`src/rtl/instr_fetch.sv`:
```
// instr_fetch: instruction fetch front end.
// Holds the fetch PC and drives a combinational instruction memory.
// Each returned word is captured into a circular prefetch queue together
// with its PC. The queue head goes to decode over a valid/ready handshake.
// A redirect flushes the queue and restarts fetch at the target.
//
// Ports:
//   clk, rst_n      clock, async active-low reset
//   imem_addr       fetch PC driven to instruction memory
//   imem_instr      word at imem_addr, same cycle
//   fetch_en        capture enable (queue still drains when low)
//   redirect_valid  flush + restart at redirect_pc (word aligned internally)
//   out_valid/ready head handshake; out_instr/out_pc = head, NOP/0 when empty
//   occupancy       valid entries in the queue
module instr_fetch #(
  parameter logic [63:0] RESET_PC    = 64'h0,
  parameter int          QUEUE_DEPTH = 4
) (
  input  logic                             clk,
  input  logic                             rst_n,
  output logic [63:0]                      imem_addr,
  input  logic [31:0]                      imem_instr,
  input  logic                             fetch_en,
  input  logic                             redirect_valid,
  input  logic [63:0]                      redirect_pc,
  output logic                             out_valid,
  input  logic                             out_ready,
  output logic [31:0]                      out_instr,
  output logic [63:0]                      out_pc,
  output logic [$clog2(QUEUE_DEPTH+1)-1:0] occupancy
);

  localparam int PW = $clog2(QUEUE_DEPTH);
  localparam int CW = $clog2(QUEUE_DEPTH+1);
  localparam logic [31:0] NOP = 32'h00000013;

  typedef struct packed {
    logic [63:0] pc;
    logic [31:0] instr;
  } entry_t;

  entry_t          q [QUEUE_DEPTH];
  logic [PW-1:0]   rd_ptr, wr_ptr;
  logic [CW-1:0]   count;
  logic [63:0]     fetch_pc;
  logic            full, push, pop;

  assign full = (count == CW'(QUEUE_DEPTH));
  assign pop  = out_valid & out_ready;
  // A pop frees a slot in the same cycle, so a full queue still accepts a word.
  assign push = fetch_en & ~redirect_valid & (~full | pop);

  always_ff @(posedge clk or negedge rst_n) begin
    if (!rst_n) begin
      fetch_pc <= RESET_PC;
      rd_ptr   <= '0;
      wr_ptr   <= '0;
      count    <= '0;
    end else if (redirect_valid) begin
      // Flush wins over push/pop; a same-cycle handshake already delivered.
      fetch_pc <= {redirect_pc[63:2], 2'b00};
      rd_ptr   <= '0;
      wr_ptr   <= '0;
      count    <= '0;
    end else begin
      if (push) begin
        wr_ptr   <= wr_ptr + 1'b1;
        fetch_pc <= fetch_pc + 64'd4;
      end
      if (pop) rd_ptr <= rd_ptr + 1'b1;
      count <= count + CW'(push) - CW'(pop);
    end
  end

  // Storage needs no reset: entries are only visible below count.
  always_ff @(posedge clk) begin
    if (push) q[wr_ptr] <= '{pc: fetch_pc, instr: imem_instr};
  end

  assign imem_addr = fetch_pc;
  assign out_valid = (count != '0);
  assign out_instr = out_valid ? q[rd_ptr].instr : NOP;
  assign out_pc    = out_valid ? q[rd_ptr].pc    : 64'h0;
  assign occupancy = count;

endmodule

```
`config.mk`:
```
export PLATFORM = asap7
export DESIGN_NAME = instr_fetch
export DESIGN_NICKNAME = d
export VERILOG_FILES = /design/src/rtl/instr_fetch.sv
export SDC_FILE = /design/constraint.sdc
export NUM_CORES = 1
export LEC_CHECK = 0
export BUFFER_PORTS_ARGS = -buffer_cell BUFx2_ASAP7_75t_R
export CORE_MARGIN = 1.2
export CORE_UTILIZATION = 60
export CORNER = WC
export DETAILED_ROUTE_END_ITERATION = 10
export PLACE_DENSITY = 0.79
export RECOVER_POWER = 100
export SLEW_MARGIN = 25
export SYNTH_ARGS = -nofsm -noshare
export SYNTH_HDL_FRONTEND = slang
export SYNTH_SLANG_ARGS = --single-unit
```
`constraint.sdc`:
```
# times in ps, capacitances in fF
create_clock -name clk -period 570 [get_ports clk]
set_input_delay 114 -clock clk [delete_from_list [all_inputs] [get_ports clk]]
set_output_delay 114 -clock clk [all_outputs]
set_load 0.5 [all_outputs]
```
**Word level (Yosys, flattened, before mapping)**

Memories as Yosys holds them, arrays and structs flattened.
Cells that the tools add are included.

- Word-level logic and storage cells: 31
- RAM bits: 384
- Output and inout bits: 164
- Memories kept: 1
- Flip-flop bits (word level): 71

Memories:

| name | words | bits a word | read ports | clocked after Yosys merged registers in | wr ports | line | text |
|---|---|---|---|---|---|---|---|
| q | 4 | 96 | 1 | 0 | 1 | 42 | `entry_t q [QUEUE_DEPTH];` |

- Equal/unequal tests: 1
- Mux-type cells: 11
- Add/subtract/negate cells: 5
- Bitwise logic cells: 6
- Reductions and logical operators: 3

Operators by type and width:

| kind | count |
|---|---|
| $mux 64 | 3 |
| $add 64x3->64 const B | 1 |
| $mux 32 | 1 |
| $mux 2 | 4 |
| $add 2x1->2 const B | 2 |
| $reduce_bool 2->1 | 2 |
| $add 3x1->3 | 1 |
| $and 1x1->1 | 3 |
| $eq 3x3->1 const B | 1 |
| $mux 3 | 1 |
| $reduce_bool 3->1 | 1 |
| $sub 3x1->3 | 1 |
| $mux 1 | 2 |
| $not 1->1 | 2 |
| $or 1x1->1 | 1 |

**Depth between registers and ports, before layout**

Gate-level depths: netlist of run 1.

- Word-level depth: 7
- Depth in mapped cells: 10

**Least setup slack after synthesis of run 1**

Ideal clock, no wire load.

- Path type: reg-to-reg
- Start point: register count[1], in the netlist occupancy[1]
- End point: register count[2], in the netlist occupancy[2]
- Slack: 24.7 ps
- Arrival time: 511.3 ps
- Path buffers: 2
- Cell stages (with the launch flop): 11
- Required time: 535.9 ps
- Path through: DFFASRHQNx1 > NAND2x1 > OA211x2 > BUFx2 > OR2x2 > BUFx2 > AOI21x1 > FAx1 > XNOR2x2 > XNOR2x2 > AND2x2

- Longest elaborated chain between the ends: 7
- Elaborated cells between the ends (all ways): 9

RTL lines:

| item | line | text |
|---|---|---|
| start: declaration | 44 | `logic [CW-1:0] count;` |
| start signal: assignment | 71 | `count <= count + CW'(push) - CW'(pop);` |
| $reduce_bool 3->1 or $eq 3x3->1 (tied branches) | 81, 48 |  |
| $and 1x1->1 or $not 1->1 (tied branches) | 49, 51 |  |
| $or 1x1->1 | 51 | `assign push = fetch_en & ~redirect_valid & (~full \| pop);` |
| $and 1x1->1 | 51 |  |
| $add 3x1->3 | 71 |  |
| $sub 3x1->3 (*) | 71 |  |
| $mux 3 (*) | 59 | `end else if (redirect_valid) begin` |

Mark *: on every way between the ends. The rest lies on a longest branch, timed or not.
A chain may end at the register's enable or synchronous reset.

**Final worst setup path of run 1**

- Start point: register rd_ptr[0]
- End point: output port out_instr[24]

- Longest elaborated chain between the ends: 2

RTL lines:

| item | line | text |
|---|---|---|
| start: declaration | 43 | `logic [PW-1:0] rd_ptr, wr_ptr;` |
| start signal: assignment | 70 | `if (pop) rd_ptr <= rd_ptr + 1'b1;` |
| $mem_v2 4x96 | - |  |
| $mux 32 | 82 | `assign out_instr = out_valid ? q[rd_ptr].instr : NOP;` |
| end: declaration | 28 | `output logic [31:0] out_instr,` |

No other way between the ends.

==> parameters.txt, run 1 <==
Parameter                              Value

Timing
  Final worst path period share ... 108%
  Final worst-path setup slack ... -45.7 ps
  Minimum clock period after layout ... 616 ps
  # setup viols final ... 104
  Post-Route Hold Slack ... 4.58 ps
  Transition time at the pin with the least slew margin ... 267 ps
  RSZ-0062 raised after global routing ... yes
  Maximum clock frequency ... 1620 MHz
  Final Max Slew Viols ... 0
  Worst clock skew ... 19.7 ps
  Slew margin rel. ... 16.5%
  Setup TNS Final ... -3370 ps
  Final hold vios ... 0

Clocking
  Total CTS buffers ... 26
  CTS clk-pin slew, worst paths ... 26 ps
  Count of clock tree sinks ... 445
  Clock latency on the worst-skew pair ... 144 ps
  TritonCTS clock tree ... built
  Depth of the CTS H-tree ... 1
  Clock root buffer ... BUFx8
  Clock buffer depth ... 3

Global route
  Global-route wire length before repair ... 12.0 mm
  Aggregate global-route resource usage ... 13.9%
  Pin count of the biggest net entering global routing ... 78
  Vias in the first global route ... 22032
  GRT M3 Usage ... 28.4%
  Global-route track usage on M2 ... 32.5%
  GRT Max-Usage Layer ... M2
  M4 demand-to-capacity share in global routing ... 3.85%
  Final global-route overflow total ... 0

Power and ir drop
  Switching Fraction ... 30.3%
  Psw ... 1020 uW
  Power density over the cells ... 9110 nW/um^2
  Maximum resistive drop on vdd ... 3.17 mV
  Part of the total power dissipated in sequential elements ... 43.1%
  Internal power summed over all cells ... 2340 uW
  Clk network pwr share ... 16.6%
  Logic gate share of total power ... 40.3%
  Leakage power total ... 4.40 uW

Logic synthesis
  Yosys warning count ... 1
  Synth Instances ... 2577
  Avg Synthesized Cell Area ... 0.127 sq um
  Main synth FF type ... DFFHQNx1
  Area fraction of the dominant cell type after synthesis ... 33.4%
  Synth Register Bits ... 445
  Share of flip-flops with an asynchronous set or reset after synthesis ... 15.5%
  Post-synth top area cell ... DFFHQNx1
  Count of distinct cell types in the synthesized netlist ... 34
  Cell Area, Synth ... 328 sq um
  Post-synthesis sequential area ratio ... 41.3%
  Dominant cells by area after synthesis ... DFFHQNx1 (33%), NAND2x1 (8.8%), DFFASRHQNx1 (8.0%)

Routing
  M2 layer wirelength in the final routing ... 2.75 mm
  Routed length on M3 ... 3.88 mm
  Total detailed-routing wirelength ... 7.98 mm
  First-pass DRT Iterations ... 4
  M4 routed WL ... 1.10 mm
  Vias ... 24649
  WL per Instance ... 2.61 um
  DRC errors left ... 0
  Routed Antenna Nets ... 0
  Vias per Instance ... 8.08
  Starting DRT DRC Count ... 584

Worst setup path
  Data arrival, critical path ... 502 ps
  Largest fanout of any net on the critical path ... 11
  Worst Setup Start Kind ... register
  Req. time, crit path ... 456 ps
  Critical path start-end classification ... reg -> out
  Type of element capturing the critical path ... primary output

Layout
  End-of-flow core utilization ... 68.1%
  Final Instance Count excl. Fillers ... 3052
  Ratio of cells with drive above 1 in the final layout ... 41.4%
  Final #Nets ... 2962
  ANT cells ... 0
  Final design area excluding fillers ... 369 sq um
  Area of the multi-input gates ... 162 sq um
  Synthesis-to-finish area growth ... 12.3%
  Total area of sequential cells ... 136 sq um
  Layout filler cell count ... 2741

Placed design
  Final GP Congestion ... 0.590
  Number of port buffers ... 258
  Instance count after placement with tap cells included ... 2948
  Total cell area at the placement stage ... 348 sq um
  HPWL after detailed placement ... 5.27 mm

Job
  Number of max-cap violations ... 0

Run status
  Run status ... finished, violations left
  Violations in the final reports ... negative setup slack

Die
  I/O pin count ... 265
  Die area ... 665 sq um
  Floorplan core area ... 542 sq um
  Die outline width ... 25.8 um
  Number of rows created at floorplan ... 86
  Y dimension of the die ... 25.8 um
  Effective utilization at floorplan ... 60.6%

Worst hold path
  Hold Path Class ... in -> reg
==> flip-flops by register name, summed over array words and instances, names as in the netlist <==
signal,cells
q,376
rd_ptr,2
wr_ptr,2
occupancy,3
imem_addr,62
==> power by group through the flow <==
stage	sequential [uW]	clock [uW]	combinational [uW]
4_1_cts	1450	558	1340
2_1_floorplan	1450	0	983
3_3_place_gp	1470	0	1230
6_report	1450	557	1350
5_1_grt	1470	579	1420
3_5_place_dp	1480	0	1250
==> cell usage in the layout, fill, tap and decap left out, drive strengths merged <==
cell	count
BUF	471
DFFHQN	376
NAND2	329
INV	276
OA21	230
AND2	214
OA211	196
AO21	172
AOI21	128
NOR2	84
DFFASRHQN	69
TIEHI	69
OR3	52
OR4	48
OR2	26
OAI21	20
OR5	18
AO31	17
AND3	16
XNOR2	15
AO22	14
AND4	6
NOR3	6
AOI211	5
OAI22	4
TIELO	4
AND5	3
AOI221	3
OA31	3
AO32	3
CKINVDC	2
FA	1
==> synth_stat cells, drive strengths merged, types with 3 or more instances <==
master / instances
AOI21: 128
NOR2: 84
BUF: 250
AO31: 17
OR4: 48
AO22: 14
NOR3: 6
DFFHQN: 376
AO21: 172
OA21: 230
AND2: 214
OR3: 52
NAND2: 329
OAI22: 4
OR5: 18
AOI221: 3
OA211: 196
XNOR2: 15
OAI21: 20
AND3: 16
AND4: 6
AOI211: 5
AO32: 3
DFFASRHQN: 69
OR2: 26
OA31: 3
AND5: 3
INV: 267
==> metal layers <==
layer	share of wire (%)	vias to the layer above
M1	-	9012
M2	34	13417
M3	49	1977
M4	14	241
M5	3.3	2
M6	0	0
M7	0	-
==> timing repair <==
action	in CTS	in global routing
pin swaps	7	6
setup endpoints to repair	95	94
resized for setup	109	14
cloned	18	2
hold endpoints to repair	32	5
hold buffers	14	5
setup buffers	17	0
==> cell type report <==
cell class	count	share of cell area, %
Tie cell	73	0.866
Sequential cell	445	36.8
Clock inverter	10	0.277
Inverter	267	3.26
Multi-Input combinational cell	1613	44.0
Timing Repair Buffer	433	10.6
Clock buffer	38	2.74
Timing Repair inverter	1	0.0198
Tap cell	172	1.36
==> per-stage QoR <==
step	setup WS (ps)	total power, uW
5_1_grt	-63.8	3460
3_5_place_dp	28.1	2730
6_report	-45.7	3360
4_1_cts	-42.6	3350
2_1_floorplan	24.7	2430
3_3_place_gp	31.6	2700
==> worst paths after layout <==
kind,startpoint,endpoint,slack [ps],cells past startpoint
worst max-delay path,rd_ptr[0]$_DFFE_PN0P_,out_instr[24],-46,7
worst min-delay path,redirect_pc[61],imem_addr[61]$_DFFE_PN0P_,5,3
worst min register to register,q[2][77]$_DFFE_PP_,q[2][77]$_DFFE_PP_,78,1
worst max register to register,occupancy[1]$_DFF_PN0_,q[3][28]$_DFFE_PP_,-9,8
min in group asynchronous,rst_n,imem_addr[26]$_DFFE_PN0P_,40,2
max in group asynchronous,rst_n,occupancy[0]$_DFF_PN0_,266,3
==> worst max-delay path, cell delays in order, from the launching register on <==
cell and delay, ps:
DFFASRHQNx1 89, BUFx3 46, BUFx6f 41, BUFx10 44, NAND2x1 15, OA211x2 54
OA21x2 39, BUFx2 29
==> cells by family (layout without fill, tap and decap cells) <==
logic type,Yosys count,after routing,share of synthesized area (%)
buffers and inverters,517,749,9.26
adders and majority gates,1,1,0.0621
DFF,445,445,41.3
xor gates and xnor gates,15,15,0.732
other,2,73,0.0266
and+or+nand+nor,802,802,21.9
AOI/OAI and AO/OA,795,795,26.6
Power figures use the tool's default switching activity.
==> inputs of run 2 (changes only) <==
--- a/config.mk
+++ b/config.mk
@@ -6,12 +6,15 @@
 export NUM_CORES = 1
 export LEC_CHECK = 0
 export BUFFER_PORTS_ARGS = -buffer_cell BUFx2_ASAP7_75t_R
+export CELL_PAD_IN_SITES_DETAIL_PLACEMENT = 0
+export CELL_PAD_IN_SITES_GLOBAL_PLACEMENT = 2
 export CORE_MARGIN = 1.2
-export CORE_UTILIZATION = 60
+export CORE_UTILIZATION = 35
 export CORNER = WC
 export DETAILED_ROUTE_END_ITERATION = 10
-export PLACE_DENSITY = 0.79
+export PLACE_DENSITY = 0.74
 export RECOVER_POWER = 100
+export REMOVE_ABC_BUFFERS = 1
 export SLEW_MARGIN = 25
 export SYNTH_ARGS = -nofsm -noshare
 export SYNTH_HDL_FRONTEND = slang
==> constraint.sdc (replaced) <==
# times in ps, capacitances in fF
create_clock -name clk -period 545 [get_ports clk]
set_input_delay 109 -clock clk [delete_from_list [all_inputs] [get_ports clk]]
set_output_delay 109 -clock clk [all_outputs]
set_load 0.5 [all_outputs]
==> parameters.txt, run 2 (synthesis gave the netlist of run 1 again) <==
Parameter                              Value

Layout
  Ratio of cells with drive above 1 in the final layout ... 43.7% (+2.4 points)
  Leading cell types in the layout, fill and taps excluded ... DFFHQNx1 (376), BUFx2 (362), NAND2x1 (311), INVx1 (265), OA21x2 (230)
  Layout filler cell count ... 4678 (+71%)
  Commonest non-fill, non-tap cell in the layout ... DFFHQNx1
  Final design area excluding fillers ... 386 sq um (+4.8%)
  ANT cells ... 0 (unchanged)
  Total area of sequential cells ... 136 sq um (unchanged)
  Synthesis-to-finish area growth ... 17.6%
  Flip-flop count of the largest register after layout ... 376 (unchanged)
  Final #Nets ... 3060 (+3.3%)
  Largest reg by FF count ... q
  Area of the multi-input gates ... 163 sq um (+0.54%)

Clocking
  Clock latency on the worst-skew pair ... 148 ps (+4 ps)
  Clock buffer depth ... 3 (unchanged)
  Total CTS buffers ... 28 (+7.7%)
  Depth of the CTS H-tree ... 1 (unchanged)
  TritonCTS clock tree ... built
  Count of clock tree sinks ... 445 (unchanged)
  Clock root buffer ... BUFx8
  CTS clk-pin slew, worst paths ... 23 ps (-3 ps)

Placed design
  Number of port buffers ... 258 (unchanged)
  Total cell area at the placement stage ... 354 sq um (+1.8%)
  Final GP Congestion ... 0.573 (-3.0%)
  HPWL after detailed placement ... 6.21 mm (+18%)

Die
  Die outline width ... 33.0 um (+28%)
  Die area ... 1090 sq um (+64%)
  Effective utilization at floorplan ... 35.5% (-25 points)
  I/O pin count ... 265 (unchanged)
  Floorplan core area ... 924 sq um (+71%)
  Y dimension of the die ... 33.0 um (+28%)
  Number of rows created at floorplan ... 112 (+30%)

Global route
  Aggregate global-route resource usage ... 9.92% (-3.9 points)
  Final global-route overflow total ... 0 (unchanged)
  Global-route wire length before repair ... 13.5 mm (+12%)
  Pin count of the biggest net entering global routing ... 74 (-5.1%)
  Vias in the first global route ... 22307 (+1.2%)

Worst setup path
  Req. time, crit path ... 436 ps (-20 ps)
  Worst path slowest cell ... DFFASRHQNx1
  End of the worst register-to-register path ... imem_addr[28]$_DFFE_PN0P_
  Type of element capturing the critical path ... primary output
  Cell-by-cell listing of the critical path ... BUFx6f, BUFx12f, BUFx12f, NAND2x1, OA211x2, OA21x2, BUFx2
  Depth of the worst register-to-register path ... 7 (-1)
  Startpoint of the worst-slack reg-to-reg timing path ... occupancy[0]$_DFF_PN0_
  Data arrival, critical path ... 515 ps (+13 ps)
  Setup slack on the worst flop-to-flop path ... 18 ps (+27 ps)
  Cell repeated most along the worst path ... BUFx12f
  Worst Setup Start Kind ... register
  Largest stage delay on the critical path ... 94 ps (+5 ps)
  Critical path start-end classification ... reg -> out
  Largest fanout of any net on the critical path ... 15 (+4)

Timing
  RSZ-0062 raised after global routing ... yes
  Final worst path period share ... 114%
  Final worst-path setup slack ... -78.5 ps (-32.8 ps)
  Final hold vios ... 0 (unchanged)
  Maximum clock frequency ... 1600 MHz
  Worst clock skew ... 17.5 ps (-2.22 ps)
  Slew margin rel. ... 26.8% (+10 points)
  Setup TNS Final ... -6555 ps (-3185 ps)
  Final Max Slew Viols ... 0 (unchanged)
  Minimum clock period after layout ... 624 ps
  Transition time at the pin with the least slew margin ... 234 ps (-33.0 ps)
  # setup viols final ... 95 (-8.7%)

Run status
  Violations in the final reports ... negative setup slack
  Run status ... finished, violations left

Routing
  First-pass DRT Iterations ... 4 (unchanged)
  DRC errors left ... 0 (unchanged)
  Vias ... 24844 (+0.79%)
  M2 layer wirelength in the final routing ... 3.90 mm (+42%)
  WL per Instance ... 2.89 um (+10%)
  Routed length on M3 ... 4.45 mm (+15%)
  Total detailed-routing wirelength ... 9.41 mm (+18%)
  Vias per Instance ... 7.62 (-5.6%)
  Starting DRT DRC Count ... 465 (-20%)
  M4 routed WL ... 833 um (-24%)
  Routed Antenna Nets ... 0 (unchanged)

Worst hold path
  Destination of the worst hold path ... imem_addr[58]$_DFFE_PN0P_
  Hold Path Class ... in -> reg
  Min-delay src ... redirect_pc[58]
  Cell count of the worst hold path ... 3 (unchanged)

Power and ir drop
  Maximum resistive drop on vdd ... 2.93 mV (-7.7%)
  Leakage power total ... 4.74 uW (+7.7%)
  Power density over the cells ... 9510 nW/um^2 (+4.5%)

Job
  Number of max-cap violations ... 0 (unchanged)
[run 2: changes by cell type in the layout (fill, tap and decap cells not counted), moves of 3 or more]
cell / change
NAND2x2: +13
BUFx2: +16
BUFx5: +9
BUFx6f: +18
NAND2x1: -13
BUFx3: +37
BUFx12f: +17
BUFx4f: +3
INVx3: -8
[run 2: layout make-up]
class	count	area share, %
Clock inverter	7	0.208
Tap cell	281	2.12
Sequential cell	445	35.1
Clock buffer	43	3.00
Multi-Input combinational cell	1613	42.3
Inverter	267	3.06
Tie cell	73	0.826
Timing Repair Buffer	530	13.4
[run 2: stage by stage]
stage | utilization [%] | power (uW) | setup slack, ps | hold WS (ps) | std cells
after floorplan | - | 2500 | -1914 | 76.7 | 2398
after global placement | 38.3 | 2860 | 32.0 | 78.3 | 3091
after detailed placement | 38.3 | 2880 | 31.5 | 79.3 | 3091
after CTS | 41.5 | 3660 | -79.4 | 0.194 | 3245
after global routing | 41.8 | 3810 | -97.8 | 0.530 | 3259
final | 41.8 | 3680 | -78.5 | 11.9 | 3259
[run 2: worst max path at each step]
stage                                from                     end  slack [ps]
floorplan           rd_ptr[0]$_DFFE_PN0P_   rd_ptr[1]$_DFFE_PN0P_       -1914
global placement                out_ready  occupancy[2]$_DFF_PN0_          32
detailed placement              out_ready  occupancy[2]$_DFF_PN0_          31
CTS                 rd_ptr[0]$_DFFE_PN0P_              out_pc[16]         -79
global route        rd_ptr[0]$_DFFE_PN0P_              out_pc[60]         -98
finish              rd_ptr[0]$_DFFE_PN0P_              out_pc[60]         -79
[run 2: report_power, final]
part | total (uW) | internal, uW | switching (uW)
combinational | 1520 | 884 | 635
clock | 639 | 356 | 283
sequential | 1510 | 1330 | 188
total | 3680 | 2560 | 1110
[run 2: worst max-delay path, delay by kind of cell, from the launching register on]
family                 cells  cell delay (ps)
flip-flops                 1               94
AND/OR/NAND/NOR            1               16
buffers and inverters      4              151
AO/OA/AOI/OAI              2               96
[run 2: timing repair]
| item | CTS | global route |
|---|---|---|
| endpoints found under the hold margin | 117 | 2 |
| hold buffers | 69 | 2 |
| pin swaps | 38 | 24 |
| gates resized for setup | 196 | 45 |
| cloned | 25 | 9 |
| setup buffers | 10 | 3 |
| setup endpoints to repair | 95 | 96 |
[run 2: metal layers]
layer	GRT usage, %	vias up
M1	-	9208
M2	24.6	14045
M5	1.36	2
M3	19.9	1399
M7	0	-
M6	0	0
M4	2.39	190
==> inputs of run 3 (changes only) <==
--- a/config.mk
+++ b/config.mk
@@ -15,6 +15,7 @@
 export PLACE_DENSITY = 0.74
 export RECOVER_POWER = 100
 export REMOVE_ABC_BUFFERS = 1
+export SKIP_LAST_GASP = 1
 export SLEW_MARGIN = 25
 export SYNTH_ARGS = -nofsm -noshare
 export SYNTH_HDL_FRONTEND = slang
==> parameters.txt, run 3 (synthesis gave the netlist of run 1 again) <==
Parameter                              Value

Die
  Floorplan core area ... 924 sq um (unchanged)
  Y dimension of the die ... 33.0 um (unchanged)
  Effective utilization at floorplan ... 35.5% (unchanged)
  Die area ... 1090 sq um (unchanged)
  Number of rows created at floorplan ... 112 (unchanged)
  Die outline width ... 33.0 um (unchanged)
  I/O pin count ... 265 (unchanged)

Clocking
  Count of clock tree sinks ... 445 (unchanged)
  Depth of the CTS H-tree ... 1 (unchanged)
  Clock buffer depth ... 3 (unchanged)
  CTS clk-pin slew, worst paths ... 24 ps (about the same)
  Clock root buffer ... BUFx8
  Total CTS buffers ... 28 (unchanged)
  TritonCTS clock tree ... built
  Clock latency on the worst-skew pair ... 148 ps (about the same)

Power and ir drop
  Leakage power total ... 4.73 uW (-0.14%)
  Psw ... 1110 uW (+0.44%)
  Clk network pwr share ... 17.4% (about the same)
  Switching Fraction ... 30.2% (+0.13 points)
  Internal power summed over all cells ... 2560 uW (-0.16%)
  Logic gate share of total power ... 41.4% (about the same)
  Part of the total power dissipated in sequential elements ... 41.2% (about the same)
  Power density over the cells ... 9510 nW/um^2 (about the same)
  Maximum resistive drop on vdd ... 2.94 mV (+0.16%)
  Overall power after layout ... 3680 uW (about the same)

Placed design
  Final GP Congestion ... 0.573 (unchanged)
  Minimum setup slack after placement ... 31.5 ps (unchanged)
  Instance count after placement with tap cells included ... 3091 (unchanged)
  HPWL after detailed placement ... 6.21 mm (unchanged)
  Number of port buffers ... 258 (unchanged)

Routing
  DRC errors left ... 0 (unchanged)
  Vias ... 24786 (-0.23%)
  Starting DRT DRC Count ... 430 (-7.5%)
  WL per Instance ... 2.88 um (-0.20%)
  Routed Antenna Nets ... 0 (unchanged)
  Total detailed-routing wirelength ... 9.38 mm (-0.27%)
  First-pass DRT Iterations ... 4 (unchanged)
  Vias per Instance ... 7.61 (-0.17%)

Timing
  Minimum clock period after layout ... 662 ps (+38.5 ps)
  Final worst-path setup slack ... -117 ps (-38.5 ps)
  Slew margin rel. ... 25.8% (-0.96 points)
  Final Max Slew Viols ... 0 (unchanged)
  Final worst path period share ... 121% (+7.1 points)
  Transition time at the pin with the least slew margin ... 237 ps (+3.06 ps)
  Maximum clock frequency ... 1510 MHz (-5.8%)
  Post-Route Hold Slack ... 11.3 ps (-0.600 ps)
  RSZ-0062 raised after global routing ... yes
  Worst clock skew ... 18.1 ps (+0.544 ps)
  Setup TNS Final ... -8002 ps (-1448 ps)
  # setup viols final ... 94 (-1.1%)
  Final hold vios ... 0 (unchanged)

Global route
  Pin count of the biggest net entering global routing ... 74 (unchanged)
  Global-route wire length before repair ... 13.5 mm (about the same)
  Final global-route overflow total ... 0 (unchanged)
  Aggregate global-route resource usage ... 9.93% (about the same)
  Vias in the first global route ... 22298 (-0.040%)

Layout
  Final #Nets ... 3058 (-0.065%)
  Ratio of cells with drive above 1 in the final layout ... 43.8% (+0.097 points)
  Final Instance Count excl. Fillers ... 3257 (-0.061%)
  Synthesis-to-finish area growth ... 17.6% (about the same)
  Flip-flop count of the largest register after layout ... 376 (unchanged)
  Largest reg by FF count ... q
  Commonest non-fill, non-tap cell in the layout ... BUFx2
  Area of the multi-input gates ... 164 sq um (+0.14%)
  ANT cells ... 0 (unchanged)
  Layout filler cell count ... 4670 (-0.17%)
  Leading cell types in the layout, fill and taps excluded ... BUFx2 (383), DFFHQNx1 (376), NAND2x1 (307), INVx1 (265), OA21x2 (230)
  Total area of sequential cells ... 136 sq um (unchanged)

Worst hold path
  Hold Path Class ... in -> reg

Worst setup path
  Largest fanout of any net on the critical path ... 65 (+50)
  Critical path start-end classification ... reg -> out
  Worst Setup Start Kind ... register
  Data arrival, critical path ... 553 ps (+38 ps)
  Type of element capturing the critical path ... primary output
  Req. time, crit path ... 436 ps (about the same)

Run status
  Violations in the final reports ... negative setup slack
  Run status ... finished, violations left

Job
  Number of max-cap violations ... 0 (unchanged)
## run 3: final timing paths
kind,from,to,slack (ps),depth (start not counted)
worst max-delay path,rd_ptr[1]$_DFFE_PN0P_,out_pc[56],-117,4
worst min-delay path,redirect_pc[58],imem_addr[58]$_DFFE_PN0P_,11,3
worst max register to register,occupancy[0]$_DFF_PN0_,imem_addr[28]$_DFFE_PN0P_,17,7
worst min register to register,q[2][89]$_DFFE_PP_,q[2][89]$_DFFE_PP_,79,1
max in group asynchronous,rst_n,imem_addr[53]$_DFFE_PN0P_,399,3
min in group asynchronous,rst_n,imem_addr[41]$_DFFE_PN0P_,48,3
## run 3: area by class of cell
type                            instances  share of cell area, %
Clock buffer                           43                   3.00
Clock inverter                          7                  0.208
Inverter                              267                   3.05
Multi-Input combinational cell       1613                   42.3
Sequential cell                       445                   35.1
Tap cell                              281                   2.12
Tie cell                               73                  0.826
Timing Repair Buffer                  528                   13.3
## run 3: power by group through the flow
stage	Sequential, uW	Combinational (uW)	Clock (uW)
final	1520	1520	639
after global routing	1530	1610	668
after CTS	1510	1490	646
after detailed placement	1540	1340	0
after global placement	1530	1330	0
after floorplan	1540	953	0
## run 3: per-stage QoR
step	utilization, %	instance area (sq um)
after global routing	41.8	386
after detailed placement	38.3	354
final	41.8	386
after floorplan	-	313
after CTS	41.4	383
after global placement	38.3	354
## run 3: critical path: stages (launching register included)
cell,delay [ps]
DFFASRHQNx1,100
BUFx10,54
OA211x2,117
OA21x2,43
BUFx2,30
## run 3: timing repair
item / in CTS / in global routing
pin swaps: 38 / 43
setup buffers: 10 / 2
gates cloned: 25 / 8
setup endpoints to repair: 95 / 96
gates resized for setup: 173 / 52
hold endpoints to repair: 117 / 2
hold buffers: 69 / 2
## run 3: per-layer routing
layer	up-vias	wire length, um	share of wire (%)	global-route usage [%]
M7	-	0	0	0
M6	0	0	0	0
M5	0	218	2.3	1.36
M4	197	826	8.8	2.41
M3	1371	4410	47	19.9
M2	14014	3920	42	24.6
M1	9204	-	-	-
